### src/rtl/uart_rx_core_pkg.sv
// Shared types and constants for the UART receive core: FSM states, parity modes and
// rx_conf_i field layout.
package uart_rx_core_pkg;

  typedef enum logic [2:0] {
    StIdle     = 3'd0,
    StStart    = 3'd1,
    StData     = 3'd2,
    StParity   = 3'd3,
    StStop     = 3'd4,
    StWaitHigh = 3'd5
  } rx_state_e;

  typedef enum logic [1:0] {
    ParNone  = 2'b00,
    ParEven  = 2'b01,
    ParOdd   = 2'b10,
    ParStick = 2'b11
  } parity_mode_e;

  localparam int unsigned ConfDataSelLsb = 0;
  localparam int unsigned ConfStop2Bit   = 3;
  localparam int unsigned ConfParityLsb  = 4;

  // Index of the last data bit (data bits - 1), clamped to the data register width.
  function automatic logic [3:0] last_bit_idx(input logic [2:0] data_sel,
                                              input int unsigned max_data_w);
    logic [3:0] idx;
    logic [3:0] lim;
    idx = 4'd4 + {1'b0, data_sel};
    lim = 4'(max_data_w - 1);
    return (idx > lim) ? lim : idx;
  endfunction

endpackage

### src/rtl/uart_rx_voter.sv
// Three-sample majority voter: captures the line at MID-1 and MID, decides at MID+1.
module uart_rx_voter #(
  parameter int unsigned OVERSAMPLE     = 16,
  parameter int unsigned SAMPLE_COUNT_W = 4
) (
  input  logic                      clk_i,
  input  logic                      rst_ni,
  input  logic                      baud_en_i,
  input  logic                      uart_rx_i,
  input  logic [SAMPLE_COUNT_W-1:0] sample_cnt_i,
  output logic                      vote_valid_o,
  output logic                      vote_bit_o
);

  localparam logic [SAMPLE_COUNT_W-1:0] MidM1 = SAMPLE_COUNT_W'(OVERSAMPLE / 2 - 1);
  localparam logic [SAMPLE_COUNT_W-1:0] Mid   = SAMPLE_COUNT_W'(OVERSAMPLE / 2);
  localparam logic [SAMPLE_COUNT_W-1:0] MidP1 = SAMPLE_COUNT_W'(OVERSAMPLE / 2 + 1);

  logic s0_q, s1_q;

  always_ff @(posedge clk_i or negedge rst_ni) begin
    if (!rst_ni) begin
      s0_q <= 1'b0;
      s1_q <= 1'b0;
    end else if (baud_en_i) begin
      if (sample_cnt_i == MidM1) s0_q <= uart_rx_i;
      if (sample_cnt_i == Mid)   s1_q <= uart_rx_i;
    end
  end

  always_comb begin
    vote_valid_o = baud_en_i && (sample_cnt_i == MidP1);
    vote_bit_o   = (s0_q & s1_q) | (s0_q & uart_rx_i) | (s1_q & uart_rx_i);
  end

endmodule

### src/rtl/uart_rx_core.sv
// UART receive core: oversampled start detection, majority-voted bits, parity/frame/break
// status and a one-entry valid/ready output register with overrun reporting.
module uart_rx_core
  import uart_rx_core_pkg::*;
#(
  parameter int unsigned MAX_DATA_W     = 9,
  parameter int unsigned OVERSAMPLE     = 16,
  parameter int unsigned SAMPLE_COUNT_W = 4,
  parameter int unsigned CONF_W         = 6
) (
  input  logic                  clk_i,
  input  logic                  rst_ni,
  input  logic                  baud_en_i,
  input  logic                  rx_en_i,
  input  logic                  uart_rx_i,
  input  logic [CONF_W-1:0]     rx_conf_i,
  input  logic                  rx_ready_i,
  output logic                  rx_valid_o,
  output logic [MAX_DATA_W-1:0] rx_data_o,
  output logic                  rx_parity_err_o,
  output logic                  rx_frame_err_o,
  output logic                  rx_break_o,
  output logic                  rx_overrun_o,
  output logic                  rx_busy_o
);

  rx_state_e                 state_q, state_d;
  parity_mode_e              par_mode_q, par_mode_d;
  logic [SAMPLE_COUNT_W-1:0] cnt_q, cnt_d;
  logic [3:0]                bit_idx_q, bit_idx_d, last_idx_q, last_idx_d;
  logic                      stop2_q, stop2_d, stop_idx_q, stop_idx_d;
  logic [MAX_DATA_W-1:0]     shift_q, shift_d;
  logic                      par_bit_q, par_bit_d, frame_err_q, frame_err_d;
  logic                      vote_valid, vote_bit, commit, cnt_last;
  logic                      char_brk, char_perr, par_calc;

  logic                      out_valid_q, out_valid_d, ovr_q, ovr_d;
  logic [MAX_DATA_W-1:0]     out_data_q, out_data_d;
  logic                      out_perr_q, out_perr_d, out_ferr_q, out_ferr_d;
  logic                      out_brk_q, out_brk_d;

  uart_rx_voter #(
    .OVERSAMPLE    (OVERSAMPLE),
    .SAMPLE_COUNT_W(SAMPLE_COUNT_W)
  ) u_voter (
    .clk_i       (clk_i),
    .rst_ni      (rst_ni),
    .baud_en_i   (baud_en_i),
    .uart_rx_i   (uart_rx_i),
    .sample_cnt_i(cnt_q),
    .vote_valid_o(vote_valid),
    .vote_bit_o  (vote_bit)
  );

  always_ff @(posedge clk_i or negedge rst_ni) begin
    if (!rst_ni) begin
      state_q     <= StIdle;
      par_mode_q  <= ParNone;
      cnt_q       <= '0;
      bit_idx_q   <= '0;
      last_idx_q  <= '0;
      stop2_q     <= 1'b0;
      stop_idx_q  <= 1'b0;
      shift_q     <= '0;
      par_bit_q   <= 1'b0;
      frame_err_q <= 1'b0;
    end else begin
      state_q     <= state_d;
      par_mode_q  <= par_mode_d;
      cnt_q       <= cnt_d;
      bit_idx_q   <= bit_idx_d;
      last_idx_q  <= last_idx_d;
      stop2_q     <= stop2_d;
      stop_idx_q  <= stop_idx_d;
      shift_q     <= shift_d;
      par_bit_q   <= par_bit_d;
      frame_err_q <= frame_err_d;
    end
  end

  always_comb begin
    state_d     = state_q;
    par_mode_d  = par_mode_q;
    cnt_d       = cnt_q;
    bit_idx_d   = bit_idx_q;
    last_idx_d  = last_idx_q;
    stop2_d     = stop2_q;
    stop_idx_d  = stop_idx_q;
    shift_d     = shift_q;
    par_bit_d   = par_bit_q;
    frame_err_d = frame_err_q;
    commit      = 1'b0;
    cnt_last    = (cnt_q == SAMPLE_COUNT_W'(OVERSAMPLE - 1));
    if (baud_en_i) begin
      if (state_q != StIdle && !rx_en_i) begin
        state_d = StIdle;
        cnt_d   = '0;
      end else begin
        cnt_d = cnt_last ? '0 : cnt_q + SAMPLE_COUNT_W'(1);
        unique case (state_q)
          StIdle: begin
            cnt_d = '0;
            if (rx_en_i && !uart_rx_i) begin
              par_mode_d  = parity_mode_e'(rx_conf_i[ConfParityLsb +: 2]);
              stop2_d     = rx_conf_i[ConfStop2Bit];
              last_idx_d  = last_bit_idx(rx_conf_i[ConfDataSelLsb +: 3], MAX_DATA_W);
              bit_idx_d   = '0;
              stop_idx_d  = 1'b0;
              shift_d     = '0;
              par_bit_d   = 1'b0;
              frame_err_d = 1'b0;
              state_d     = StStart;
            end
          end
          StStart: begin
            if (vote_valid && vote_bit) begin
              state_d = StIdle;
              cnt_d   = '0;
            end else if (cnt_last) begin
              state_d = StData;
            end
          end
          StData: begin
            if (vote_valid) begin
              for (int unsigned i = 0; i < MAX_DATA_W; i++) begin
                if (bit_idx_q == 4'(i)) shift_d[i] = vote_bit;
              end
            end
            if (cnt_last) begin
              if (bit_idx_q == last_idx_q) begin
                state_d = (par_mode_q == ParNone) ? StStop : StParity;
              end else begin
                bit_idx_d = bit_idx_q + 4'd1;
              end
            end
          end
          StParity: begin
            if (vote_valid) par_bit_d = vote_bit;
            if (cnt_last) state_d = StStop;
          end
          StStop: begin
            if (vote_valid) begin
              if (!vote_bit) frame_err_d = 1'b1;
              // Commit at mid-bit of the last stop bit so the next start edge is not missed.
              if (stop_idx_q == stop2_q) begin
                commit  = 1'b1;
                state_d = vote_bit ? StIdle : StWaitHigh;
              end
            end else if (cnt_last) begin
              stop_idx_d = 1'b1;
            end
          end
          StWaitHigh: begin
            if (uart_rx_i) state_d = StIdle;
          end
          default: state_d = StIdle;
        endcase
      end
    end
  end

  always_comb begin
    rx_busy_o = state_q inside {StStart, StData, StParity, StStop};
    par_calc  = (^shift_q) ^ par_bit_q;
    char_brk  = (shift_q == '0) && (par_mode_q == ParNone || !par_bit_q) && frame_err_d;
    unique case (par_mode_q)
      ParNone:  char_perr = 1'b0;
      ParEven:  char_perr = par_calc;
      ParOdd:   char_perr = ~par_calc;
      ParStick: char_perr = par_bit_q ^ ~last_idx_q[0];
      default:  char_perr = 1'b0;
    endcase
    if (char_brk) char_perr = 1'b0;
  end

  always_comb begin
    out_valid_d = out_valid_q;
    out_data_d  = out_data_q;
    out_perr_d  = out_perr_q;
    out_ferr_d  = out_ferr_q;
    out_brk_d   = out_brk_q;
    ovr_d       = 1'b0;
    if (commit) begin
      if (!out_valid_q || rx_ready_i) begin
        out_valid_d = 1'b1;
        out_data_d  = shift_q;
        out_perr_d  = char_perr;
        out_ferr_d  = frame_err_d;
        out_brk_d   = char_brk;
      end else begin
        ovr_d = 1'b1;
      end
    end else if (out_valid_q && rx_ready_i) begin
      out_valid_d = 1'b0;
    end
  end

  always_ff @(posedge clk_i or negedge rst_ni) begin
    if (!rst_ni) begin
      out_valid_q <= 1'b0;
      out_data_q  <= '0;
      out_perr_q  <= 1'b0;
      out_ferr_q  <= 1'b0;
      out_brk_q   <= 1'b0;
      ovr_q       <= 1'b0;
    end else begin
      out_valid_q <= out_valid_d;
      out_data_q  <= out_data_d;
      out_perr_q  <= out_perr_d;
      out_ferr_q  <= out_ferr_d;
      out_brk_q   <= out_brk_d;
      ovr_q       <= ovr_d;
    end
  end

  assign rx_valid_o      = out_valid_q;
  assign rx_data_o       = out_data_q;
  assign rx_parity_err_o = out_perr_q;
  assign rx_frame_err_o  = out_ferr_q;
  assign rx_break_o      = out_brk_q;
  assign rx_overrun_o    = ovr_q;

endmodule

### config.mk
export PLATFORM = ihp-sg13g2
export DESIGN_NAME = uart_rx_core
export DESIGN_NICKNAME = d
export VERILOG_FILES = /design/src/rtl/uart_rx_core_pkg.sv /design/src/rtl/uart_rx_voter.sv /design/src/rtl/uart_rx_core.sv
export SDC_FILE = /design/constraint.sdc
export NUM_CORES = 1
export LEC_CHECK = 0
export CORE_MARGIN = 22
export CORE_UTILIZATION = 34
export DETAILED_ROUTE_END_ITERATION = 8
export DONT_BUFFER_PORTS = 1
export GPL_TIMING_DRIVEN = 0
export PLACE_DENSITY = 0.61
export SKIP_LAST_GASP = 1
export SLEW_MARGIN = 20
export SYNTH_ARGS = -nofsm -noshare
export SYNTH_HDL_FRONTEND = slang
export SYNTH_HIERARCHICAL = 1
export SYNTH_SLANG_ARGS = --single-unit
export TNS_END_PERCENT = 20
### constraint.sdc
create_clock -name clk_i -period 1.3 [get_ports clk_i]
set_input_delay 0.065 -clock clk_i [delete_from_list [all_inputs] [get_ports clk_i]]
set_output_delay 0.065 -clock clk_i [all_outputs]
set_load 0.02 [all_outputs]
After elaboration in Yosys (flattened, before gate mapping). Cells that the tools add are included.

Register bits after elaboration: 46. Bits in latches: 0. Input bits: 12. Output and inout port bits: 15. Word-level logic and storage cells: 187. Memories: 0. Memory bits (read-only): 0. RAM bits: 0.

Multiplexer cells: 58. Shift operators: 0. Add/sub/neg operators: 3. Multipliers: 0. Bitwise gates (word level): 10. Reduce and logical (&&, ||, !) cells: 42. Equal/unequal tests: 47. Divide/modulo/power cells: 0. Order comparisons: 1.

Operator list (number): 6-bit AND reduction (11); 3-bit two-way mux (12); 2-bit inequality test, second input constant (16); 1-bit two-way mux (29); 4-bit two-way mux (7); 3-bit inequality test, second input constant (7); 4-bit by 3-bit equality test with 1-bit output, second input constant (5); 9-bit two-way mux (2); 3-bit one-hot mux with 6 select lines (1); 9-bit one-hot mux with 2 select lines (1); 4-bit equality test, second input constant (4); 4-bit one-hot mux with 2 select lines (2); 9-bit logical NOT (1); 9-bit AND reduction (1); 9-bit parity (1); 4-bit by 1-bit adder with 4-bit output, second input constant (2); 4-bit by 2-bit equality test with 1-bit output, second input constant (2); 2-bit AND reduction (4); 2-bit nonzero test (4); 1-bit logical AND (7); 3-bit by 2-bit equality test with 1-bit output, second input constant (2); 3-bit equality test, second input constant (2); 1-bit one-hot mux with 2 select lines (3); 5-bit AND reduction (1); 23 further kinds (34).

Logic depth before layout (Yosys ltp). Gate-level depths: netlist of run 1.

Depth in word-level cells: 10. Gate-level depth with buffers: 8. Depth with buffers taken out: 8.

By module. The synthesis of run 1 kept the hierarchy.

Modules (own cells, without submodules): uart_rx_core (area an instance 4256.4 sq um, sequential area each 2155.5 sq um, times used 1, cells an instance 248); uart_rx_voter (area an instance 217.7 sq um, sequential area each 98.0 sq um, times used 1, cells an instance 13).

Worst setup path after synthesis of run 1. Ideal clock, no wire load.

Kind: flip-flop to flip-flop. Start: register cnt_q[2]. End: register out_ferr_q, in the netlist rx_frame_err_o. Library setup time: 0.122 ns. Arrival: 1.295 ns. Slack: -0.117 ns. Clock period less this slack: 1.417 ns. Data required time: 1.178 ns. Path buffers: 1. Stages on the path, launching flop included: 8. Cells stage by stage: dfrbpq_1 > nor2_2 > and4_1 > and3_1 > nand4_1 > nor2b_1 > buf_2 > mux2_1.

Cells in the longest elaborated chain, start to end: 7. Elaborated cells on any way between the ends: 11. Those cells by class: 1 x eq/ne; 8 x mux; 2 x reduce/logical.

RTL lines: from (decl) (RTL line uart_rx_core.sv:29) `logic [SAMPLE_COUNT_W-1:0] cnt_q, cnt_d;`; from (signal assigned) (RTL line uart_rx_core.sv:70) `cnt_q <= cnt_d;`; 4-bit equality test (*) (RTL line uart_rx_voter.sv:32) `vote_valid_o = baud_en_i && (sample_cnt_i == MidP1);`; 1-bit logical AND (*) (RTL line uart_rx_voter.sv:32); via vote_valid (RTL line uart_rx_core.sv:34) `logic vote_valid, vote_bit, commit, cnt_last;`; 1-bit two-way mux (RTL line uart_rx_core.sv:142) `if (vote_valid) begin`; 1-bit two-way mux (RTL line uart_rx_core.sv:100) `unique case (state_q)`; 1-bit two-way mux (RTL line uart_rx_core.sv:95) `if (state_q != StIdle && !rx_en_i) begin`; 1-bit two-way mux (RTL line uart_rx_core.sv:94) `if (baud_en_i) begin`; 2-bit AND reduction (no line); to (signal assigned) (RTL line uart_rx_core.sv:210) `out_ferr_q <= out_ferr_d;`; to (decl) (RTL line uart_rx_core.sv:39) `logic out_perr_q, out_perr_d, out_ferr_q, out_ferr_d;`.

Mark *: on every way through the listed nets, which the timed path passes. The rest lies on a longest branch. A chain may end at the register's enable or synchronous reset.

Worst setup path in the final report of run 1.
Start: register cnt_q[1]. End: register state_q[0].

Cells in the longest elaborated chain, start to end: 6. Elaborated cells on any way between the ends: 12. Those cells by class: 6 x eq/ne; 3 x mux; 3 x reduce/logical.

RTL lines: 4-bit equality test (*) (RTL line uart_rx_voter.sv:32); 1-bit logical AND (*) (RTL line uart_rx_voter.sv:32); via vote_valid (RTL line uart_rx_core.sv:34); 1-bit logical AND (RTL line uart_rx_core.sv:116) `if (vote_valid && vote_bit) begin`; 3-bit two-way mux (RTL line uart_rx_core.sv:116); 3-bit one-hot mux with 6 select lines (RTL line uart_rx_core.sv:100); 3-bit two-way mux (RTL line uart_rx_core.sv:95); to (signal assigned) (RTL line uart_rx_core.sv:57) `state_q <= StIdle;`; to (signal assigned) (RTL line uart_rx_core.sv:68) `state_q <= state_d;`; to (decl) (RTL line uart_rx_core.sv:27) `rx_state_e state_q, state_d;`.

Marks and branches as above.

==> flow_summary.yaml, run 1 <==
place:
  place_congestion: 0.4911
  dp.final_hpwl_um: 5410
  dp.cells: 270
  place_ws_ps: -498.0
  place_area_mm2: 0.004569
  portBuffers: 0
synth:
  synth.avg_cell_area_um2: 17.14
  yosysWarnings: 4
  netlist_instances: 261
  synth_top_cell_by_area: "dfrbpq_1"
  synth-seq-cells: 46
  yosys.area.top_type_share_pct: 50.37
  synth-seq-area-share_pct: 50.37
  yosys.cell_types.count: 30
  synth_nets: 273
  synth_area_mm2: 0.004474
  synth_area_leaders: "dfrbpq_1 (50%), mux2_1 (7.3%), o21ai_1 (6.9%)"
die:
  die-area_mm2: 0.02519
  start_util_pct: 34.54
  io_pins: 27
  n_tap_cell: 0
  die_w_um: 158.7
  fp.dieH_um: 158.7
  num_rows: 30
  core_area_mm2: 0.01295
setup_path:
  cp.arrival_ps: 1590
  cp_data_required_time_ps: 1420
  r2r_setup_slack_ps: -170
  r2r_cells: 10
  cp-end-kind: "register"
  reg2reg_to: "state_q[0]$_DFFE_PN0P_"
  cp_max_fo: 4
  reg2reg_from: "cnt_q[1]$_DFFE_PN0P_"
  criticalPathCategory: "reg2reg"
  cp-start-kind: "register"
sta:
  fin_skew_ps: 5.282
  drv_fanout: 1
  finalSetupViolCount: 26
  min_period_over_period_pct: 113.4
  worst_slew_pin_slew_ps: 442.1
  maxSlewHeadroom_pct: 82.37
  rsz0062_at_grt: "true"
  period_needed_ps: 1475
  maxSlewViolCount: 0
  finalHoldViolations: 0
  finalWorstSetupSlack_ps: -174.6
  fmax_ghz: 0.6781
  finalSetupTns_ps: -2434
cts:
  htreeDepth: 3
  cts.sink_count: 46
  clock_path_buffers: 2
  root_buffer: "buf_4"
  cts_made_buffers: 9
  cts.clk_slew.worst_paths_ps: 50
  clock_latency_ps: 230
  cts_tree: "done"
flow_run:
  drv_cap: 0
route:
  wl_metal2_um: 4068
  drc: 0
  drt_iter0_markers: 82
  routed-wl-metal4_um: 191
  wl_um: 7686
  drtPass1Iterations: 4
  wl_per_cell_um: 23.87
  wl_metal3_um: 3426
  ant_nets: 0
  via_count: 1994
  vias_per_cell: 6.193
worst_hold_path:
  min-delay-path-class: "in2reg"
  hold_depth: 3
  min_to: "cnt_q[2]$_DFFE_PN0P_"
  min-delay-start: "baud_en_i"
pwr:
  power_mw: 3.793
  pwr_density_cell_mw_per_mm2: 719.6
  leakagePower_nw: 509.0
  peakVddDrop_mv: 13.98
cells_and_area:
  final_cell_count_no_fill: 322
  drive_gt1_share_pct: 13.04
  fillers: 799
  fin_area_mm2: 0.005271
  final_cell_mix: "dfrbpq_1 (43), buf_1 (36), o21ai_1 (34)"
  layout_commonest_cell: "dfrbpq_1"
  layout.area.seq_mm2: 0.002259
  multi_input_area_mm2: 0.002101
  nets: 329
  antenna_cells: 0
  area_delta_synth_final_pct: 17.80
global_routing:
  grt_overflow: 0
  antenna_found_initial: 0
  grt_max_degree: 47
  grt_pass1_wl_um: 12100
  first_global_vias: 1956
  grt_usage_pct: 4.176
status:
  status: "finished, violations left"
  violations: "max-fanout violations, negative setup slack"
==> state kept, by name, summed over array words and instances, names as in the netlist, 2 cells and up <==
| register | cells |
|---|---|
| bit_idx_q | 4 |
| rx_data_o | 9 |
| last_idx_q | 4 |
| shift_q | 9 |
| state_q | 3 |
| cnt_q | 4 |
| par_mode_q | 2 |
==> power breakdown <==
group          switching, mW  internal, mW
clock network          0.313         0.302
registers              0.107          2.17
logic                  0.481         0.414
==> stage by stage <==
| stage | util [%] | hold WS, ps |
|---|---|---|
| finish | 40.69 | 15.42 |
| global route | 40.69 | 14.28 |
| CTS | 39.58 | -64.39 |
| detailed placement | 35.27 | 153.5 |
| global placement | 34.76 | 150.2 |
| floorplan | - | 146.4 |
==> metal layers <==
metal   vias to the layer above  GRT usage [%]  share of wire [%]
Metal4                        0              0                2.5
Metal5                        -              0                  0
Metal3                       39          6.657                 45
Metal2                      884          10.50                 53
Metal1                     1071              -                  -
==> synthesized netlist by cell type <==
master,instances
nor2_1,18
a22oi_1,4
and4_1,2
nand3_1,5
and3_1,2
a21o_1,7
nor2b_1,10
nor3_1,9
xnor2_1,14
nand4_1,9
a221oi_1,2
nor2_2,2
a21oi_1,13
and2_1,4
xor2_1,3
buf_2,2
o21ai_1,34
nand2b_1,9
inv_1,10
nor4_2,1
buf_8,1
nand2_1,22
nor4_1,2
dfrbpq_1,46
mux2_1,18
buf_1,5
or2_1,3
buf_4,2
or2_2,1
nor3_2,1
==> logic make-up after synthesis <==
group	Yosys count	synth area share (%)
buffers and inverters	20	3.609
muxes	18	7.300
and+or+nand+nor	100	20.07
AOI/OAI and AO/OA	60	13.14
xor gates and xnor gates	17	5.515
DFF	46	50.37
==> final cells by class <==
type                    count  area share (%)
clock buffers              14           3.167
flip-flops and latches     46           42.86
clock inverters             2          0.2065
inverters                  10           1.033
multi-input cells         195           39.86
repair buffers             45           10.40
plain buffers              10           2.478
==> worst max path at each step <==
stage                              from  depth (start not counted)                       end  slack [ps]
6_report           cnt_q[1]$_DFFE_PN0P_                         10    state_q[0]$_DFFE_PN0P_        -170
2_1_floorplan      cnt_q[1]$_DFFE_PN0P_                          8    state_q[1]$_DFFE_PN0P_         -10
5_1_grt        bit_idx_q[1]$_DFFE_PN0P_                          9    state_q[0]$_DFFE_PN0P_        -240
3_5_place_dp       cnt_q[0]$_DFFE_PN0P_                          8  rx_data_o[5]$_DFFE_PN0P_        -500
3_3_place_gp       cnt_q[1]$_DFFE_PN0P_                          7  rx_data_o[5]$_DFFE_PN0P_        -190
4_1_cts            cnt_q[0]$_DFFE_PN0P_                         10    state_q[0]$_DFFE_PN0P_        -130
==> repair_timing <==
action,CTS,global route
pin swaps,6,8
resized for setup,12,15
setup buffers,21,6
setup endpoints to repair,27,36
endpoints found under the hold margin,60,46
hold buffers,10,1
==> worst max-delay path: stages, from the launching register on <==
cell	delay, ps
dfrbpq_2	190
nor2_2	70
and4_2	210
buf_2	90
nor2b_2	90
a221oi_1	80
a221oi_1	170
o21ai_1	160
buf_2	120
buf_1	60
a21o_1	110
Power figures use the tool's default switching activity.
==> run 2: changes to the inputs <==
--- a/config.mk
+++ b/config.mk
@@ -5,12 +5,14 @@
 export SDC_FILE = /design/constraint.sdc
 export NUM_CORES = 1
 export LEC_CHECK = 0
-export CORE_MARGIN = 22
+export CORE_ASPECT_RATIO = 1.75
+export CORE_MARGIN = 20
 export CORE_UTILIZATION = 34
 export DETAILED_ROUTE_END_ITERATION = 8
 export DONT_BUFFER_PORTS = 1
 export GPL_TIMING_DRIVEN = 0
 export PLACE_DENSITY = 0.61
+export SETUP_SLACK_MARGIN = 0.1
 export SKIP_LAST_GASP = 1
 export SLEW_MARGIN = 20
 export SYNTH_ARGS = -nofsm -noshare
==> run 2 against run 1 <==
Effect of this change:
- the run ends with negative hold slack, negative setup slack unresolved
- sequential share of layout area decreased by 1.1 points
- flip-flop and latch count unchanged
- die area down 3.5%
- register-to-register slack got worse by 50 ps
- first-iteration DRC count grew 96%
- maximum frequency shrank 3.4%
- power up 9.7%
- wire length rose by 14%
- critical endpoint unchanged
- highest routed layer unchanged
==> flow_summary.yaml, run 2 (synthesis results as in run 1) <==
status:
  status: "finished, violations left"
  violations: "negative hold slack, negative setup slack"
route:
  wl_um: 8738
  drtPass1Iterations: 4
  via_count: 2125
  drt_iter0_markers: 161
  wl_per_cell_um: 26.48
  drc: 0
  vias_per_cell: 6.439
  ant_nets: 0
cts:
  clock_latency_ps: 180
  cts_made_buffers: 9
  cts.sink_count: 46
  cts.clk_slew.worst_paths_ps: 30
  cts_tree: "done"
  clock_path_buffers: 2
  root_buffer: "buf_8"
  htreeDepth: 3
setup_path:
  cp.arrival_ps: 1590
  reg2reg_from: "cnt_q[0]$_DFFE_PN0P_"
  r2r_setup_slack_ps: -230
  cp-start-kind: "register"
  r2r_cells: 11
  max_stage_delay_ps: 200
  cp_data_required_time_ps: 1360
  cp-end-kind: "register"
  cp_max_fo: 5
  crit_slowest_cell: "and4_2"
  cp_top_family: "compound AO/OA/AOI/OAI gates"
  criticalPathCategory: "reg2reg"
  reg2reg_to: "state_q[0]$_DFFE_PN0P_"
  crit_chain: "buf_8 > and4_2 > buf_2 > buf_8 > nand2_2 > a21o_1 > a221oi_1 > buf_2 > o21ai_1 > nor3_1 > a21o_1"
  worstPathBufferInverterCount: 4
die:
  io_pins: 27
  fp.dieH_um: 191.8
  die_w_um: 126.7
  die-area_mm2: 0.02430
  start_util_pct: 35.13
  n_tap_cell: 0
  num_rows: 39
  core_area_mm2: 0.01274
sta:
  drv_fanout: 0
  rsz0062_at_grt: "true"
  maxSlewHeadroom_pct: 81.07
  finalSetupViolCount: 31
  fmax_ghz: 0.6551
  hold_slack_ps: -6.231
  finalWorstSetupSlack_ps: -226.4
  finalHoldViolations: 17
  period_needed_ps: 1526
  fin_skew_ps: 6.043
  min_period_over_period_pct: 117.4
  worst_slew_pin_slew_ps: 474.8
  maxSlewViolCount: 0
cells_and_area:
  nets: 337
  area_delta_synth_final_pct: 20.97
  final_cell_mix: "dfrbpq_1 (43), buf_1 (39), o21ai_1 (34)"
  fin_util_pct: 42.49
  antenna_cells: 0
  layout_commonest_cell: "dfrbpq_1"
  drive_gt1_share_pct: 14.55
pwr:
  leakagePower_nw: 486.3
  peakVddDrop_mv: 5.670
  pwr_density_cell_mw_per_mm2: 768.6
global_routing:
  grt_pass1_wl_um: 13490
  antenna_found_initial: 0
  first_global_vias: 1980
  grt_overflow: 0
  grt_usage_pct: 5.136
  grt_max_degree: 46
place:
  place_congestion: 0.4676
  portBuffers: 0
  dp.final_hpwl_um: 5974
  place_ws_ps: -553.5
flow_run:
  drv_cap: 0
worst_hold_path:
  min-delay-path-class: "in2async"
-- run 2: changes by cell type in the layout (fill, tap and decap cells not counted), sizes merged --
cell and delta:
buf +10, dlygate4sd3 -2
-- run 2: how the worst max path moves through the flow --
| stage | to | startpoint | depth (start not counted) | slack, ps |
|---|---|---|---|---|
| after CTS | rx_overrun_o$_DFF_PN0_ | cnt_q[0]$_DFFE_PN0P_ | 13 | -220 |
| after global placement | state_q[1]$_DFFE_PN0P_ | u_voter/s1_q$_DFFE_PN0P_ | 8 | -220 |
| after floorplan | state_q[1]$_DFFE_PN0P_ | cnt_q[1]$_DFFE_PN0P_ | 8 | -10 |
| after detailed placement | rx_data_o[5]$_DFFE_PN0P_ | cnt_q[0]$_DFFE_PN0P_ | 8 | -550 |
| after global routing | shift_q[2]$_DFFE_PN0P_ | cnt_q[0]$_DFFE_PN0P_ | 11 | -310 |
| final | state_q[0]$_DFFE_PN0P_ | cnt_q[0]$_DFFE_PN0P_ | 11 | -230 |
-- run 2: cell type report --
cell class              instances  area, µm²
plain buffers                  10      121.6
clock buffers                  14      248.6
clock inverters                 2      10.89
fillers                       791       7325
inverters                      10      54.43
multi-input cells             195       2101
flip-flops and latches         46       2259
repair buffers                 53      616.9
-- run 2: where the power goes --
group	total (mW)	internal [mW]	switching (mW)
combinational	0.927	0.435	0.492
clock	0.939	0.557	0.382
sequential	2.29	2.18	0.110
total	4.16	3.17	0.985
-- run 2: what timing repair did --
action / CTS / global route
endpoints found under the hold margin: 6 / 3
pin swaps: 5 / 10
gates resized for setup: 8 / 22
setup buffers: 20 / 16
setup endpoints to repair: 37 / 44
hold buffers: 5 / 3
-- run 2: stage by stage --
step,cells,hold WS [ps],TNS [ps],power (mW),area [µm²]
final,330,-6.231,-4346,4.160,5412
after global routing,330,3.390,-7299,4.349,5412
after CTS,311,7.116,-3798,4.111,5113
after detailed placement,270,163.0,-8430,3.091,4569
after global placement,261,152.5,-2687,3.049,4503
after floorplan,261,146.4,-9.800,2.883,4503
-- run 2: worst register-to-register path, stage delays in order, from the launching register on --
cell and delay [ps]:
dfrbpq_2 190, buf_8 70, and4_2 200, buf_2 100, buf_8 70, nand2_2 50, a21o_1 130, a221oi_1 130
buf_2 120, o21ai_1 130, nor3_1 130, a21o_1 90
-- run 2: layer usage --
metal / track usage (%) / vias to the layer above / wire (µm)
Metal2: 15.63 / 960 / 5172
Metal4: 0.1555 / 0 / 573
Metal3: 6.005 / 84 / 2992
Metal1: - / 1081 / -
Metal5: 0 / - / 0
==> run 3: changes to the inputs <==
--- a/config.mk
+++ b/config.mk
@@ -6,12 +6,12 @@
 export NUM_CORES = 1
 export LEC_CHECK = 0
 export CORE_ASPECT_RATIO = 1.75
-export CORE_MARGIN = 20
+export CORE_MARGIN = 18
 export CORE_UTILIZATION = 34
 export DETAILED_ROUTE_END_ITERATION = 8
 export DONT_BUFFER_PORTS = 1
 export GPL_TIMING_DRIVEN = 0
-export PLACE_DENSITY = 0.61
+export PLACE_DENSITY = 0.59
 export SETUP_SLACK_MARGIN = 0.1
 export SKIP_LAST_GASP = 1
 export SLEW_MARGIN = 20
==> constraint.sdc (replaced) <==
create_clock -name clk_i -period 1.9 [get_ports clk_i]
set_input_delay 0.095 -clock clk_i [delete_from_list [all_inputs] [get_ports clk_i]]
set_output_delay 0.095 -clock clk_i [all_outputs]
set_load 0.02 [all_outputs]
==> run 3 against run 2 <==
Effect of this change:
- the flow now finishes without violations
- global-route usage fell by 0.19 points
- highest routed layer unchanged
- largest cell class unchanged
- cell area fell by 11%
- power fell by 35%
==> flow_summary.yaml, run 3 (synthesis results as in run 1) <==
global_routing:
  grt_overflow: 0
  first_global_vias: 1847
  grt_max_degree: 47
  antenna_found_initial: 0
  grt_usage_pct: 4.945
  grt_pass1_wl_um: 12530
die:
  die-area_mm2: 0.02304
  num_rows: 39
  core_area_mm2: 0.01274
  io_pins: 27
  fp.dieH_um: 187.8
  die_w_um: 122.7
  n_tap_cell: 0
  start_util_pct: 35.13
route:
  wl_metal2_um: 4877
  wl_um: 7857
  via_count: 1857
  ant_nets: 0
  wl_per_cell_um: 27.76
  routed-wl-metal4_um: 368
  vias_per_cell: 6.562
  drt_iter0_markers: 124
  wl_metal3_um: 2611
  drc: 0
  drtPass1Iterations: 4
sta:
  drv_fanout: 0
  maxSlewHeadroom_pct: 80.60
  rsz0062_at_grt: "false"
  min_period_over_period_pct: 86.05
  finalSetupViolCount: 0
  finalWorstSetupSlack_ps: 265.1
  finalHoldViolations: 0
  period_needed_ps: 1635
  worst_slew_pin_slew_ps: 486.4
  maxSlewViolCount: 0
  hold_slack_ps: 21.18
  fmax_ghz: 0.6117
  fin_skew_ps: 3.118
place:
  portBuffers: 0
  dp.final_hpwl_um: 5958
  place_congestion: 0.4546
  place_ws_ps: -50.80
  place_area_mm2: 0.004540
cts:
  cts_made_buffers: 9
  cts.clk_slew.worst_paths_ps: 30
  clock_latency_ps: 180
  cts.sink_count: 46
  root_buffer: "buf_8"
  htreeDepth: 3
  clock_path_buffers: 2
  cts_tree: "done"
setup_path:
  cp-end-kind: "register"
  cp_top_family: "simple AND/OR/NAND/NOR gates"
  cp-start-kind: "register"
  criticalPathCategory: "reg2reg"
  max_stage_delay_ps: 240
  cp_max_fo: 8
  cp.arrival_ps: 1690
  crit_chain: "nor2_2 > and4_2 > and3_1 > nand4_1 > buf_4 > nor2b_2 > buf_2 > buf_2 > mux2_1"
  cp_data_required_time_ps: 1960
  cp.depth: 9
  crit_top_cell: "buf_2"
  r2r_cells: 9
  worstPathBufferInverterCount: 3
  crit_slowest_cell: "and4_2"
cells_and_area:
  final_cell_mix: "dfrbpq_1 (46), o21ai_1 (34), nand2_1 (22)"
  fillers: 820
  nets: 295
  layout_commonest_cell: "dfrbpq_1"
  drive_gt1_share_pct: 8.481
  layout.area.seq_mm2: 0.002253
  antenna_cells: 0
  multi_input_area_mm2: 0.002065
  area_delta_synth_final_pct: 7.340
  fin_area_mm2: 0.004803
  fin_util_pct: 37.71
status:
  status: "complete, no violations"
flow_run:
  drv_cap: 0
pwr:
  pwr_density_cell_mw_per_mm2: 560.0
  peakVddDrop_mv: 3.698
  power_mw: 2.690
  leakagePower_nw: 514.4
worst_hold_path:
  min-delay-path-class: "in2async"
==> run 3: cell types whose count changed in the layout (fill, tap and decap cells not counted), moves of 2 or more <==
| cell | delta |
|---|---|
| nand2_2 | -3 |
| dfrbpq_1 | +3 |
| buf_8 | -5 |
| nand2_1 | +3 |
| buf_2 | -7 |
| buf_1 | -27 |
| dlygate4sd3_1 | -7 |
| nor2_1 | +3 |
| dfrbpq_2 | -3 |
| buf_16 | -2 |
| nor2_2 | -3 |
==> run 3: through the flow <==
step	TNS [ps]	std cells
global placement	0	261
global route	0	283
CTS	0	282
finish	0	283
floorplan	0	261
detailed placement	-338.1	270
==> run 3: worst paths after layout <==
kind | startpoint | endpoint | slack, ps
min reg2reg | last_idx_q[2]$_DFFE_PN0P_ | last_idx_q[2]$_DFFE_PN0P_ | 290
min | rst_ni | last_idx_q[1]$_DFFE_PN0P_ | 20
max | cnt_q[2]$_DFFE_PN0P_ | rx_data_o[5]$_DFFE_PN0P_ | 270
max reg2reg | cnt_q[2]$_DFFE_PN0P_ | rx_data_o[5]$_DFFE_PN0P_ | 270
max in group asynchronous | rst_ni | rx_parity_err_o$_DFFE_PN0P_ | 1840
min in group clk_i | rx_conf_i[0] | last_idx_q[0]$_DFFE_PN0P_ | 30
==> run 3: power by group <==
group | total, mW | internal (mW) | switching (mW)
Combinational | 0.536 | 0.231 | 0.305
Sequential | 1.57 | 1.49 | 0.0760
Clock | 0.586 | 0.351 | 0.234
Total | 2.69 | 2.07 | 0.616
==> run 3: final cells by class <==
cell class                 count  share of cell area (%)
sequential                    46                   46.92
buffer                        10                   2.229
clock buffer                   9                   4.420
clock inverter                 2                  0.2267
multi-input combinational    195                   42.99
inverter                      10                   1.133
timing repair buffer          11                   2.078
==> run 3: repair_timing <==
| action | 4_1_cts | 5_1_grt |
|---|---|---|
| endpoints found under the hold margin | 1 | 0 |
| hold buffers | 1 | 0 |
| resized for setup | 2 | 2 |
| pin swaps | 0 | 0 |
| setup endpoints to repair | 8 | 10 |
| setup buffers | 0 | 1 |
| cloned | 0 | 0 |
==> run 3: layer usage <==
layer | vias to the layer above | part of all wire, % | GRT usage (%)
Metal1 | 990 | - | -
Metal4 | 0 | 4.7 | 0.2004
Metal3 | 54 | 33 | 5.500
Metal2 | 813 | 62 | 15.41
Metal5 | - | 0 | 0
